$ cat config.mk
export PLATFORM = asap7
export DESIGN_NAME = playfield_engine
export DESIGN_NICKNAME = d
export VERILOG_FILES = /design/src/rtl/playfield_engine.sv
export SDC_FILE = /design/constraint.sdc
export NUM_CORES = 1
export LEC_CHECK = 0
export BUFFER_PORTS_ARGS = -buffer_cell BUFx2_ASAP7_75t_R
export CAP_MARGIN = 5
export CORE_AREA = 1.2 1.2 18.3 18.5
export CORNER = TC
export CTS_CLUSTER_DIAMETER = 8
export CTS_CLUSTER_SIZE = 40
export DETAILED_ROUTE_END_ITERATION = 7
export DIE_AREA = 0 0 19.5 19.7
export SLEW_MARGIN = 10
export SYNTH_ARGS = -nofsm -noshare
export SYNTH_HDL_FRONTEND = slang
export SYNTH_SLANG_ARGS = --single-unit
$ cat constraint.sdc
# times in ps, capacitances in fF
create_clock -name raw_clk -period 470 [get_ports raw_clk]
set_input_delay 70.5 -clock raw_clk [delete_from_list [all_inputs] [get_ports raw_clk]]
set_output_delay 70.5 -clock raw_clk [all_outputs]
set_load 1 [all_outputs]
$ cat src/rtl/playfield_engine.sv
// playfield_engine: CPU-programmable playfield renderer. Bus writes land in
// staging registers; the active set is refreshed from them at the start of
// every scanline (hpos == 0 strobe) so mid-line writes never tear the image.
// Output is 24-bit RGB expanded from RGB332, plus a scanline-compare IRQ.
//
// Bus semantics: a write is accepted in every cycle write_enable is high,
// independent of enable, with no wait states. A read happens in a cycle with
// enable && !write_enable; data_out carries the value on the following cycle
// and holds it until the next read.
module playfield_engine #(
   parameter int PF_BITS   = 22,
   parameter int PIX_SHIFT = 4,
   parameter int H_START   = 88,
   parameter int BORDER    = 8
) (
   input  logic       raw_clk,
   input  logic       reset,
   input  logic       pixel_enable,
   input  logic [9:0] hpos,
   input  logic [9:0] vpos,
   input  logic       in_image,
   input  logic       enable,
   input  logic       write_enable,
   input  logic [3:0] address,
   input  logic [7:0] data_in,
   output logic [7:0] data_out,
   output logic [7:0] red,
   output logic [7:0] green,
   output logic [7:0] blue,
   output logic       line_irq
);

   // Playfield width in pixels (both halves) and 11-bit geometry constants.
   localparam int          PF_W       = 2 * PF_BITS * (1 << PIX_SHIFT);
   localparam logic [10:0] H_START_11 = 11'(H_START);
   localparam logic [10:0] BORDER_11  = 11'(BORDER);
   localparam logic [10:0] PF_END_11  = 11'(BORDER + PF_W);
   localparam logic [10:0] PF_BITS_11 = 11'(PF_BITS);
   localparam logic [31:0] PF_MASK    = 32'((64'd1 << PF_BITS) - 64'd1);

   // Staged (CPU-visible) registers.
   logic [31:0] pf_stage_q, pf_stage_d;
   logic [7:0]  fg_stage_q, fg_stage_d;
   logic [7:0]  bg_stage_q, bg_stage_d;
   logic [7:0]  border_stage_q, border_stage_d;
   logic [2:0]  ctrl_stage_q, ctrl_stage_d;
   logic [9:0]  cmp_q, cmp_d;

   // Active registers used by the renderer for the current line.
   logic [31:0] pf_act_q, pf_act_d;
   logic [7:0]  fg_act_q, fg_act_d;
   logic [7:0]  bg_act_q, bg_act_d;
   logic [7:0]  border_act_q, border_act_d;
   logic        mirror_act_q, mirror_act_d;
   logic        pfen_act_q, pfen_act_d;

   logic        line_hit_q, line_hit_d;
   logic [7:0]  data_out_q, data_out_d;
   logic [23:0] rgb_q, rgb_d;

   logic        rd_en;
   logic        line_start;
   logic [7:0]  rd_data;

   // Pixel pipeline intermediates.
   logic [10:0] x;
   logic [10:0] rel;
   logic [10:0] idx;
   logic [10:0] j;
   logic [10:0] bit_sel;
   logic        pix_on;
   logic [23:0] rgb_pix;

   assign rd_en      = enable && !write_enable;
   assign line_start = pixel_enable && (hpos == 10'd0);

   function automatic logic [23:0] expand332(input logic [7:0] c);
      return {c[7:5], c[7:5], c[7:6],
              c[4:2], c[4:2], c[4:3],
              c[1:0], c[1:0], c[1:0], c[1:0]};
   endfunction

   // Staged register writes, line-start latch of the active set, line_hit.
   always_comb begin
      pf_stage_d     = pf_stage_q;
      fg_stage_d     = fg_stage_q;
      bg_stage_d     = bg_stage_q;
      border_stage_d = border_stage_q;
      ctrl_stage_d   = ctrl_stage_q;
      cmp_d          = cmp_q;
      if (write_enable) begin
         case (address)
            4'h0:    pf_stage_d[7:0]   = data_in;
            4'h1:    pf_stage_d[15:8]  = data_in;
            4'h2:    pf_stage_d[23:16] = data_in;
            4'h3:    pf_stage_d[31:24] = data_in;
            4'h4:    fg_stage_d        = data_in;
            4'h5:    bg_stage_d        = data_in;
            4'h6:    border_stage_d    = data_in;
            4'h7:    ctrl_stage_d      = data_in[2:0];
            4'h8:    cmp_d[7:0]        = data_in;
            4'h9:    cmp_d[9:8]        = data_in[1:0];
            default: ;
         endcase
      end
      // Bits beyond the playfield width are never stored.
      pf_stage_d = pf_stage_d & PF_MASK;

      // The latch copies the _q values, so a same-cycle write lands next line.
      pf_act_d     = pf_act_q;
      fg_act_d     = fg_act_q;
      bg_act_d     = bg_act_q;
      border_act_d = border_act_q;
      mirror_act_d = mirror_act_q;
      pfen_act_d   = pfen_act_q;
      if (line_start) begin
         pf_act_d     = pf_stage_q;
         fg_act_d     = fg_stage_q;
         bg_act_d     = bg_stage_q;
         border_act_d = border_stage_q;
         mirror_act_d = ctrl_stage_q[0];
         pfen_act_d   = ctrl_stage_q[1];
      end

      // A set in the same cycle as a status-read clear wins.
      line_hit_d = line_hit_q;
      if (rd_en && (address == 4'hA)) line_hit_d = 1'b0;
      if (line_start && (vpos == cmp_q)) line_hit_d = 1'b1;
   end

   // Read mux; data_out only changes on a read cycle.
   always_comb begin
      rd_data = 8'h00;
      case (address)
         4'h0:    rd_data = pf_stage_q[7:0];
         4'h1:    rd_data = pf_stage_q[15:8];
         4'h2:    rd_data = pf_stage_q[23:16];
         4'h3:    rd_data = pf_stage_q[31:24];
         4'h4:    rd_data = fg_stage_q;
         4'h5:    rd_data = bg_stage_q;
         4'h6:    rd_data = border_stage_q;
         4'h7:    rd_data = {5'b0, ctrl_stage_q};
         4'h8:    rd_data = cmp_q[7:0];
         4'h9:    rd_data = {6'b0, cmp_q[9:8]};
         4'hA:    rd_data = {6'b0, in_image, line_hit_q};
         4'hB:    rd_data = vpos[7:0];
         default: rd_data = 8'h00;
      endcase
      data_out_d = rd_en ? rd_data : data_out_q;
   end

   // Pixel geometry: black outside the image, border, then playfield bits.
   always_comb begin
      x   = {1'b0, hpos} - H_START_11;
      rel = x - BORDER_11;
      idx = rel >> PIX_SHIFT;
      j   = idx - PF_BITS_11;
      if (idx < PF_BITS_11) begin
         bit_sel = PF_BITS_11 - 11'd1 - idx;
      end else if (mirror_act_q) begin
         bit_sel = j;
      end else begin
         bit_sel = PF_BITS_11 - 11'd1 - j;
      end
      pix_on = |(pf_act_q & (32'd1 << bit_sel));

      if (!in_image || ({1'b0, hpos} < H_START_11)) begin
         rgb_pix = 24'h000000;
      end else if ((x < BORDER_11) || (x >= PF_END_11)) begin
         rgb_pix = expand332(border_act_q);
      end else if (pfen_act_q && pix_on) begin
         rgb_pix = expand332(fg_act_q);
      end else begin
         rgb_pix = expand332(bg_act_q);
      end

      rgb_d = pixel_enable ? rgb_pix : rgb_q;
   end

   // State registers with synchronous active-high reset.
   always_ff @(posedge raw_clk) begin
      if (reset) begin
         pf_stage_q     <= '0;
         fg_stage_q     <= '0;
         bg_stage_q     <= '0;
         border_stage_q <= '0;
         ctrl_stage_q   <= '0;
         cmp_q          <= '0;
         pf_act_q       <= '0;
         fg_act_q       <= '0;
         bg_act_q       <= '0;
         border_act_q   <= '0;
         mirror_act_q   <= 1'b0;
         pfen_act_q     <= 1'b0;
         line_hit_q     <= 1'b0;
         data_out_q     <= '0;
         rgb_q          <= '0;
      end else begin
         pf_stage_q     <= pf_stage_d;
         fg_stage_q     <= fg_stage_d;
         bg_stage_q     <= bg_stage_d;
         border_stage_q <= border_stage_d;
         ctrl_stage_q   <= ctrl_stage_d;
         cmp_q          <= cmp_d;
         pf_act_q       <= pf_act_d;
         fg_act_q       <= fg_act_d;
         bg_act_q       <= bg_act_d;
         border_act_q   <= border_act_d;
         mirror_act_q   <= mirror_act_d;
         pfen_act_q     <= pfen_act_d;
         line_hit_q     <= line_hit_d;
         data_out_q     <= data_out_d;
         rgb_q          <= rgb_d;
      end
   end

   assign data_out = data_out_q;
   assign red      = rgb_q[23:16];
   assign green    = rgb_q[15:8];
   assign blue     = rgb_q[7:0];
   // irq_enable acts immediately from the staged ctrl register.
   assign line_irq = line_hit_q & ctrl_stage_q[2];

endmodule

; ---- Yosys cells after proc, flatten, opt, wreduce, memory -nomap -nowiden
; Cells that the tools add are included.
[word_totals]
inputBits = 38
word_cells = 72
ff_bits = 150
output_inout_bits = 33
[classes]
shift = 1
bitwise_logic = 2
muxes = 8
order_cmp = 4
reduce_logical = 22
eq_ne = 12
n_addsub = 5
[ops]
columns = cell, count
row1 = 8-bit case mux with 12 select lines, 1
row2 = 24-bit two-way mux, 3
row3 = 32-bit bitwise AND, 1
row4 = 32-bit OR reduction, 1
row5 = 1-bit by 11-bit << shifter with 32-bit output (first input constant), 1
row6 = 11-bit two-way mux, 2
row7 = 2-bit AND reduction, 9
row8 = 4-bit by 3-bit == test with 1-bit output (second input constant), 4
row9 = 4-bit == test (second input constant), 4
row10 = 11-bit by 10-bit >= comparator with 1-bit output (second input constant), 1
row11 = 11-bit by 4-bit < comparator with 1-bit output (second input constant), 1
row12 = 10-bit by 7-bit subtractor with 11-bit output (second input constant), 1
row13 = 11-bit by 4-bit subtractor with 11-bit output (second input constant), 1
row14 = 10-bit == test, 1
row15 = 10-bit zero test, 1
row16 = 10-bit by 7-bit < comparator with 1-bit output (second input constant), 1
row17 = 6-bit by 8-bit subtractor with 9-bit output (first input constant), 1
row18 = 4-bit by 2-bit == test with 1-bit output (second input constant), 2
row19 = 5-bit by 7-bit subtractor with 8-bit output (first input constant), 1
row20 = 7-bit by 5-bit subtractor with 8-bit output (second input constant), 1
row21 = 7-bit by 5-bit < comparator with 1-bit output (second input constant), 1
row22 = 1-bit logical AND, 5
row23 = 4-bit by 1-bit == test with 1-bit output (second input constant), 1
row24 = 4-bit zero test, 1
row25 = other kinds (5), 8

; ---- Depth between registers and ports, before layout
; Gate-level depths: netlist of the first run.
[depth]
depth_word = 13
depth_mapped = 12

; ---- Least setup slack after synthesis of the first run
; No wires, ideal clock.
[synth_path]
kind = input to register
start = input port hpos[7]
end = register rgb_q[22]
t_required_ps = 450.0
cell_stages = 12
setup_slack_ps = 63.3
arrival_ps = 386.7
path_buffers = 4
path_cell_list = BUFx6f OR3x2 AO32x1 BUFx6f OR3x1 BUFx6f AOI21x1 AO32x1 AO221x2 BUFx4f AO31x2 AO31x2
[synth_via]
elab_chain_cells = 13
word_cells_on_any_way = 20
[synth_lines]
columns = item, line
row1 = start: declaration, 19  ; input logic [9:0] hpos,
row2 = 10-bit by 7-bit subtractor with 11-bit output, 154  ; x = {1'b0, hpos} - H_START_11;
row3 = 11-bit by 4-bit subtractor with 11-bit output, 155  ; rel = x - BORDER_11;
row4 = 7-bit by 5-bit subtractor with 8-bit output, 157  ; j = idx - PF_BITS_11;
row5 = 6-bit by 8-bit subtractor with 9-bit output, 163  ; bit_sel = PF_BITS_11 - 11'd1 - j;
row6 = 11-bit two-way mux, 160  ; end else if (mirror_act_q) begin
row7 = 11-bit two-way mux, 158  ; if (idx < PF_BITS_11) begin
row8 = 1-bit by 11-bit << shifter with 32-bit output, 165  ; pix_on = |(pf_act_q & (32'd1 << bit_sel));
row9 = 32-bit bitwise AND, 165
row10 = 32-bit OR reduction, 165
row11 = 1-bit logical AND, 171  ; end else if (pfen_act_q && pix_on) begin
row12 = 24-bit two-way mux, 171
row13 = 24-bit two-way mux, 169  ; end else if ((x < BORDER_11) || (x >= PF_END_11)) begin
row14 = 24-bit two-way mux (*), 167  ; if (!in_image || ({1'b0, hpos} < H_START_11)) begin
row15 = end signal: assignment, 213  ; rgb_q <= rgb_d;
row16 = end: declaration, 59  ; logic [23:0] rgb_q, rgb_d;
; Every way passes the cells marked *; elsewhere a longest branch is shown, timed or not.
; A chain may end at the register's enable or synchronous reset.

; ---- Final worst setup path of the first run
[layout_path]
start = register mirror_act_q
end = register rgb_q[21]
[layout_via]
elab_chain_cells = 9
[layout_lines]
columns = item, line
row1 = start: declaration, 54  ; logic mirror_act_q, mirror_act_d;
row2 = start signal: assignment, 209  ; mirror_act_q <= mirror_act_d;
row3 = 11-bit two-way mux, 160
row4 = 11-bit two-way mux, 158
row5 = 1-bit by 11-bit << shifter with 32-bit output, 165
row6 = 32-bit bitwise AND, 165
row7 = 32-bit OR reduction, 165
row8 = 1-bit logical AND, 171
row9 = 24-bit two-way mux, 171
row10 = 24-bit two-way mux, 169
row11 = 24-bit two-way mux, 167
; No other way between the ends.

==> results.cfg, run 1 <==
[min_path]
hold_class = in2reg

[finish]
multi_input_area_um2 = 54.05
fillers = 1413
final_core_util_pct = 38.01
regArea_um2 = 36.16
n_antenna_cell = 0
area_growth_syn_to_layout_pct = 9.988
drive_gt1_share_pct = 42.88
fin_nets = 818

[sta]
fin_setup_tns_ps = 0
slew_headroom_pct = 39.79
period_share_pct = 83.47
rsz0062_at_grt = no
timing.hold.ws_ps = 25.62
setup_viol = 0
fin_worst_skew_ps = 5.780
period_needed_ps = 392.3
worst_pin_slew_ps = 192.7
fmax_mhz = 2549
slew_viol_final = 0
hold_violations = 0

[synthesis]
yosysWarnings = 1
synthesis.instances = 755
syn_nets = 793
synth_area_leaders = DFFHQNx1 36%, OA211x2 14%, NAND2x1 11%, BUFx2 4.3%, AO31x2 4.2%
synth_top_area_share_pct = 36.16
ys_types = 43
async_flop_share_pct = 0
avgSynthCellArea_um2 = 0.1325
yosysTopAreaCell = DFFHQNx1
ys.flop_type = DFFHQNx1
synth_area_um2 = 100.0
synthTopCellsByCount = 127 x NAND2x1, 124 x DFFHQNx1, 120 x OA211x2
seq_area_frac_synth_pct = 36.16
ys_ff_latch = 124
synth_most_common_cell = NAND2x1

[grt]
grt_max_degree = 46
grt_pass1_vias = 6089
grt_use_total_pct = 7.278
grt_pass1_wl_um = 3511
grt_overflow = 0

[flow_run]
maxCapViolations = 0

[cts]
tritoncts = built
clk_pin_slew_worst_paths_ps = 16
htreeDepth = 4
cts_resized = 0
clock_path_buffers = 2
cts_hold_buf = 0
post-cts-setup-buffers = 0
cts_sinks = 124
numCtsBuffers = 17
cts-root-buf = BUFx4
worstSkewPairLatency_ps = 84

[drt]
drt_iter0_markers = 250
drc = 0
wl_m4_um = 188
avgRoutedWirePerCell_um = 2.529
dr_wl_m3_um = 996
wl_um = 2324
dr.pass1.iters = 4
via_per_inst = 7.728
m2Wirelength_um = 1111
antenna_left = 0
num_vias = 7102

[floorplanning]
start_util_pct = 34.56
fp.dieW_um = 19.50
dieHeight_um = 19.70
core_um2 = 289.3
ios = 71
row_count = 63
die_area_um2 = 384.2

[power_and_ir_drop]
pwr-share-clk_pct = 49.6
leakagePower_nw = 102.0
p_sw_mw = 0.1968
pwr-share-comb_pct = 10.2
ir_drop_mv = 3.009
p_sw_share_pct = 24.31
power_frac_seq_pct = 40.2
finalPower_mw = 0.8096
p_int_mw = 0.6127
cellPowerDensity_mw_per_mm2 = 7361

[critical_path]
critPathMaxFanout = 11
cp.required_ps = 546
cp.arrival_ps = 469
cp-end-kind = flop
criticalPathCategory = reg2reg
worstSetupStartpointType = flop

[placement]
io_buffer_count = 70
gp_congestion = 0.5582
dp_hpwl_um = 1713

[outcome]
status = finished clean
flip-flops by register name, indices dropped and copies added, names as in the netlist:
name	flops
bg_act_q	8
bg_stage_q	8
border_act_q	8
border_stage_q	8
cmp_q	10
ctrl_stage_q	3
data_out	8
fg_act_q	8
fg_stage_q	8
line_hit_q	1
mirror_act_q	1
pf_act_q	22
pf_stage_q	22
pfen_act_q	1
rgb_q	8
cells in the final DEF (no fill, tap or decap), drive strengths merged:
cell and instances:
AO211 2, AO221 10, DFFHQN 124, AND3 11, XNOR2 13, AO33 1, XOR2 3, AOI21 5
OA211 120, AO22 1, OR3 18, OR5 3, AO21 14, AND2 13, OA22 13, OA21 10
OA33 1, OAI22 10, BUF 104, OA222 4, OR2 14, AOI221 2, AO32 4, NOR2 5
OA31 3, NOR3 5, OR4 28, OAI21 2, INV 92, AOI211 3, NAND2 127, AND4 8
AO31 18, NAND3 2
routing by layer:
layer,global-route usage [%],up-vias
M1,-,2728
M5,1.313,2
M3,12.51,377
M2,19.60,3964
M4,2.271,31
M6,0,0
M7,0,-
logic make-up (layout without fill, tap and decap cells):
| group | after synthesis | count (layout) | share of synthesized area (%) |
|---|---|---|---|
| xor+xnor | 16 | 16 | 2.566 |
| simple gates | 234 | 234 | 21.74 |
| compound gates | 223 | 223 | 29.74 |
| flops | 124 | 124 | 36.16 |
| buf+inv | 158 | 196 | 9.797 |
cell type report:
type	count	share of cell area [%]
clock buffers	24	5.050
clock inverters	8	0.6495
inverters	84	3.354
multi-input cells	473	49.14
flip-flops and latches	124	32.87
well taps	126	3.340
repair buffers	80	5.594
per-stage QoR:
step | cells | area (um^2) | worst slack, ps
CTS | 919 | 110.0 | 82.27
detailed placement | 887 | 103.7 | 10.90
floorplan | 755 | 100.0 | 63.28
global route | 919 | 110.0 | 66.62
finish | 919 | 110.0 | 77.70
global placement | 887 | 103.7 | 12.99
critical path: stages, from the launching register on:
cell	delay [ps]
DFFHQNx1	76
AO32x1	64
OR3x1	52
AOI21x1	21
AO33x2	45
OR4x1	73
AO31x2	31
AO31x2	19
power by group through the flow:
stage,logic [mW],clock network [mW],registers (mW)
5_1_grt,0.0864,0.415,0.325
3_3_place_gp,0.0821,0,0.335
2_1_floorplan,0.0703,0,0.334
3_5_place_dp,0.0820,0,0.335
6_report,0.0827,0.402,0.325
4_1_cts,0.0824,0.404,0.325
path summary, 6_finish.rpt:
| path | from | end | slack [ps] | cells after the start |
|---|---|---|---|---|
| max reg2reg | mirror_act_q$_SDFFE_PP0P_ | rgb_q[21]$_SDFFE_PP0P_ | 78 | 7 |
| max | mirror_act_q$_SDFFE_PP0P_ | rgb_q[21]$_SDFFE_PP0P_ | 78 | 7 |
| min reg2reg | data_out[5]$_SDFFE_PP0P_ | data_out[5]$_SDFFE_PP0P_ | 60 | 1 |
| min | reset | line_hit_q$_SDFFE_PP0P_ | 26 | 2 |
Note: power is estimated with default switching activity, not from simulation.
==> inputs of run 2 (changes only) <==
Clock period 470 ps to 320 ps, I/O delays scaled along.
==> run 2 against run 1 <==
Effect of this change:
- fmax increased by 12%
- total power increased by 47%
- final area increased by 3.3%
- first-iteration DRC count decreased by 24%
- the run now ends with setup timing unresolved
- sequential power increased by 47%
==> results.cfg, run 2 (synthesis gave the netlist of run 1 again) <==
[sta]
period_share_pct = 109.1
fmax_mhz = 2865
period_needed_ps = 349.0
timing.hold.ws_ps = 5.060
rsz0062_at_grt = yes
slew_headroom_pct = 75.05
worst_pin_slew_ps = 79.83
slew_viol_final = 0
setup_viol = 8
setup_slack_ps = -28.99
hold_violations = 0
fin_worst_skew_ps = 5.135
fin_setup_tns_ps = -228.2

[drt]
num_vias = 7124
antenna_left = 0
wl_um = 2363
drt_iter0_markers = 190
via_per_inst = 7.429
dr.pass1.iters = 4
drc = 0
avgRoutedWirePerCell_um = 2.464

[finish]
drive_gt1_share_pct = 45.74
n_antenna_cell = 0
finalNonFillerCells = 959
final_cell_area_um2 = 113.7
final_common_cell = NAND2x1
final_core_util_pct = 39.28
final_cell_mix = 127 x NAND2x1, 124 x DFFHQNx1, 120 x OA211x2
area_growth_syn_to_layout_pct = 13.66
fin_nets = 858
top_regs = pf_act_q x22, pf_stage_q x22, cmp_q x10

[placement]
place_area_um2 = 107.5
io_buffer_count = 70
dp_cells = 926
place_ws_ps = -74.64
gp_congestion = 0.5540
dp_hpwl_um = 1743

[critical_path]
path_cells = AO32x1, BUFx6f, OR4x2, NAND3x1, AO32x1, AOI221x1, BUFx6f, OR4x1, AO31x2
worstSetupStartpointType = flop
cp-end-kind = flop
cp.required_ps = 399
criticalPathCategory = reg2reg
slowest_delay_ps = 64
cp_slowest_cell = DFFHQNx1
cp.arrival_ps = 428
rr_worst_depth = 9
critPathMaxFanout = 9

[min_path]
hold_class = in2reg
whs_path_depth = 2

[floorplanning]
row_count = 63
ios = 71
die_area_um2 = 384.2
dieHeight_um = 19.70
core_um2 = 289.3
start_util_pct = 34.56
fp.dieW_um = 19.50

[grt]
grt_pass1_wl_um = 3504
grt_pass1_vias = 6254
grt_use_total_pct = 7.284
grt_max_degree = 47
grt_overflow = 0

[power_and_ir_drop]
finalPower_mw = 1.186
cellPowerDensity_mw_per_mm2 = 10440
ir_drop_mv = 4.121
leakagePower_nw = 107.7

[flow_run]
maxCapViolations = 0

[outcome]
status = finished with violations
violations = setup timing

[cts]
worstSkewPairLatency_ps = 84
post-cts-setup-buffers = 0
clock_path_buffers = 2
tritoncts = built
clk_pin_slew_worst_paths_ps = 15
numCtsBuffers = 17
cts_sinks = 124
cts-root-buf = BUFx4
htreeDepth = 4
run 2: area by class of cell:
type / count / area (um^2)
Timing Repair Buffer: 120 / 10.05
Sequential cell: 124 / 36.16
Inverter: 84 / 3.689
Clock inverter: 8 / 0.7582
Clock buffer: 24 / 5.278
Tap cell: 126 / 3.674
Multi-Input combinational cell: 473 / 54.06
Fill cell: 1382 / 175.7
run 2: worst paths after layout:
path / startpoint / endpoint / slack, ps
setup / recovery: mirror_act_q$_SDFFE_PP0P_ / rgb_q[14]$_SDFFE_PP0P_ / -29
hold / removal: data_in[6] / border_stage_q[6]$_SDFFE_PP0P_ / 5
setup reg to reg: mirror_act_q$_SDFFE_PP0P_ / rgb_q[14]$_SDFFE_PP0P_ / -29
hold reg to reg: data_out[5]$_SDFFE_PP0P_ / data_out[5]$_SDFFE_PP0P_ / 60
run 2: worst max-delay path: cells and delay by family, from the launching register on:
kind                   cells  cell delay, ps
flip-flops                 1              64
AO/OA/AOI/OAI              4             120
AND/OR/NAND/NOR            3             104
buffers and inverters      2              52
run 2: power by group:
part	internal (mW)	switching, mW
registers	0.470	0.00732
clock network	0.360	0.210
logic	0.0641	0.0745
run 2: what timing repair did:
| action | CTS | global route |
|---|---|---|
| gates resized for setup | 1 | 0 |
| hold endpoints to repair | 1 | 0 |
| hold buffers | 1 | 0 |
| setup endpoints to repair | 8 | 8 |
| pin swaps | 1 | 3 |
run 2: routing by layer:
layer	vias up	routed length, um	GRT usage, %
M1	2808	-	-
M2	3957	1135	19.35
M3	330	1030	12.83
M4	29	168	1.950
M5	0	29	1.535
M6	0	0	0
M7	-	0	0
==> inputs of run 3 (changes only) <==
Settings changed: CELL_PAD_IN_SITES_DETAIL_PLACEMENT set to 0, CELL_PAD_IN_SITES_GLOBAL_PLACEMENT set to 1, PLACE_DENSITY_LB_ADDON set to 0.1.
==> run 3 against run 2 <==
Effect of this change:
- the flow still finishes with violations (setup timing)
- critical path type unchanged
- hold slack gained 2.1 ps
- non-clock buffer count increased by 2
- die area stayed put
- largest cell class unchanged
- critical path depth is 2 lower
- setup slack gained 1.3 ps
- final area increased by 1.0%
- clock skew up 0.50 ps
- clock power is 12% higher
==> results.cfg, run 3 (synthesis gave the netlist of run 1 again) <==
[cts]
numCtsBuffers = 17
worstSkewPairLatency_ps = 84
cts-root-buf = BUFx4
htreeDepth = 4
clk_pin_slew_worst_paths_ps = 16
clock_path_buffers = 2
tritoncts = built
cts_sinks = 124

[placement]
place_area_um2 = 107.6
io_buffer_count = 70
place_ws_ps = -79.00
dp_hpwl_um = 1926
dp_cells = 927
gp_congestion = 0.5661

[sta]
timing.hold.ws_ps = 7.167
rsz0062_at_grt = yes
fin_worst_skew_ps = 5.635
slew_viol_final = 0
slew_headroom_pct = 23.17
setup_slack_ps = -27.67
fmax_mhz = 2876
period_share_pct = 108.6
fin_setup_tns_ps = -213.0
worst_pin_slew_ps = 245.9
setup_viol = 8
hold_violations = 0
period_needed_ps = 347.7

[drt]
via_per_inst = 7.485
drc = 0
num_vias = 7186
drt_iter0_markers = 204
dr.pass1.iters = 6
wl_um = 2535
avgRoutedWirePerCell_um = 2.641
antenna_left = 0

[floorplanning]
ios = 71
start_util_pct = 34.56
die_area_um2 = 384.2
core_um2 = 289.3
row_count = 63
dieHeight_um = 19.70
fp.dieW_um = 19.50

[outcome]
violations = setup timing
status = finished with violations

[critical_path]
cp-end-kind = flop
cp.required_ps = 397
worstSetupStartpointType = flop
cp.arrival_ps = 425
critPathMaxFanout = 11
criticalPathCategory = reg2reg
r2r_slack_ps = -28

[finish]
final_common_cell = NAND2x1
final_cell_mix = 127 x NAND2x1, 124 x DFFHQNx1, 120 x OA211x2
drive_gt1_share_pct = 45.80
fin_nets = 860
n_antenna_cell = 0
final_cell_area_um2 = 114.8
top_regs = pf_act_q x22, pf_stage_q x22, cmp_q x10
final_core_util_pct = 39.69
finalNonFillerCells = 960
area_growth_syn_to_layout_pct = 14.84

[flow_run]
maxCapViolations = 0

[power_and_ir_drop]
leakagePower_nw = 109.7
finalPower_mw = 1.257
cellPowerDensity_mw_per_mm2 = 10950
ir_drop_mv = 3.494

[grt]
grt_use_total_pct = 7.897
grt_overflow = 0
grt_pass1_vias = 6403
grt_max_degree = 108
grt_pass1_wl_um = 3763

[min_path]
hold_class = in2reg
==> run 3: power by group <==
group | internal, mW | leakage, nW | total [mW] | switching, mW
logic | 0.0642 | 72.1 | 0.139 | 0.0747
registers | 0.470 | 27.2 | 0.478 | 0.00753
clock network | 0.431 | 10.4 | 0.640 | 0.209
==> run 3: final timing paths <==
check / startpoint / to / depth (start not counted)
setup / recovery: mirror_act_q$_SDFFE_PP0P_ / rgb_q[6]$_SDFFE_PP0P_ / 7
hold / removal: data_in[7] / bg_stage_q[7]$_SDFFE_PP0P_ / 2
setup reg to reg: mirror_act_q$_SDFFE_PP0P_ / rgb_q[6]$_SDFFE_PP0P_ / 7
hold reg to reg: data_out[5]$_SDFFE_PP0P_ / data_out[5]$_SDFFE_PP0P_ / 1
==> run 3: final cells by class <==
class,instances,area [um^2]
sequential,124,36.16
inverter,84,3.689
clock buffer,25,6.269
tap,126,3.674
multi-input combinational,473,54.06
timing repair buffer,122,10.22
fill,1413,174.5
clock inverter,6,0.7727
==> run 3: critical path: stages, from the launching register on <==
cell	delay, ps
DFFHQNx1	58
AO32x2	54
OR3x1	56
AO21x1	36
AO221x2	36
AO31x2	31
OR4x1	44
AO31x2	22
==> run 3: layer usage <==
layer	track usage [%]	vias up	share of wire [%]	wire, um
M1	-	2811	-	-
M2	19.45	3991	46	1162
M3	15.50	348	47	1187
M4	2.060	36	5.9	150
M5	1.302	0	1.4	35
M6	0	0	0	0
M7	0	-	0	0
==> run 3: timing repair <==
item / CTS / global route
hold endpoints to repair: 1 / 0
pin swaps: 3 / 2
setup buffers: 1 / 0
endpoints found under the setup margin: 8 / 8
hold buffers: 1 / 0
resized for setup: 1 / 0
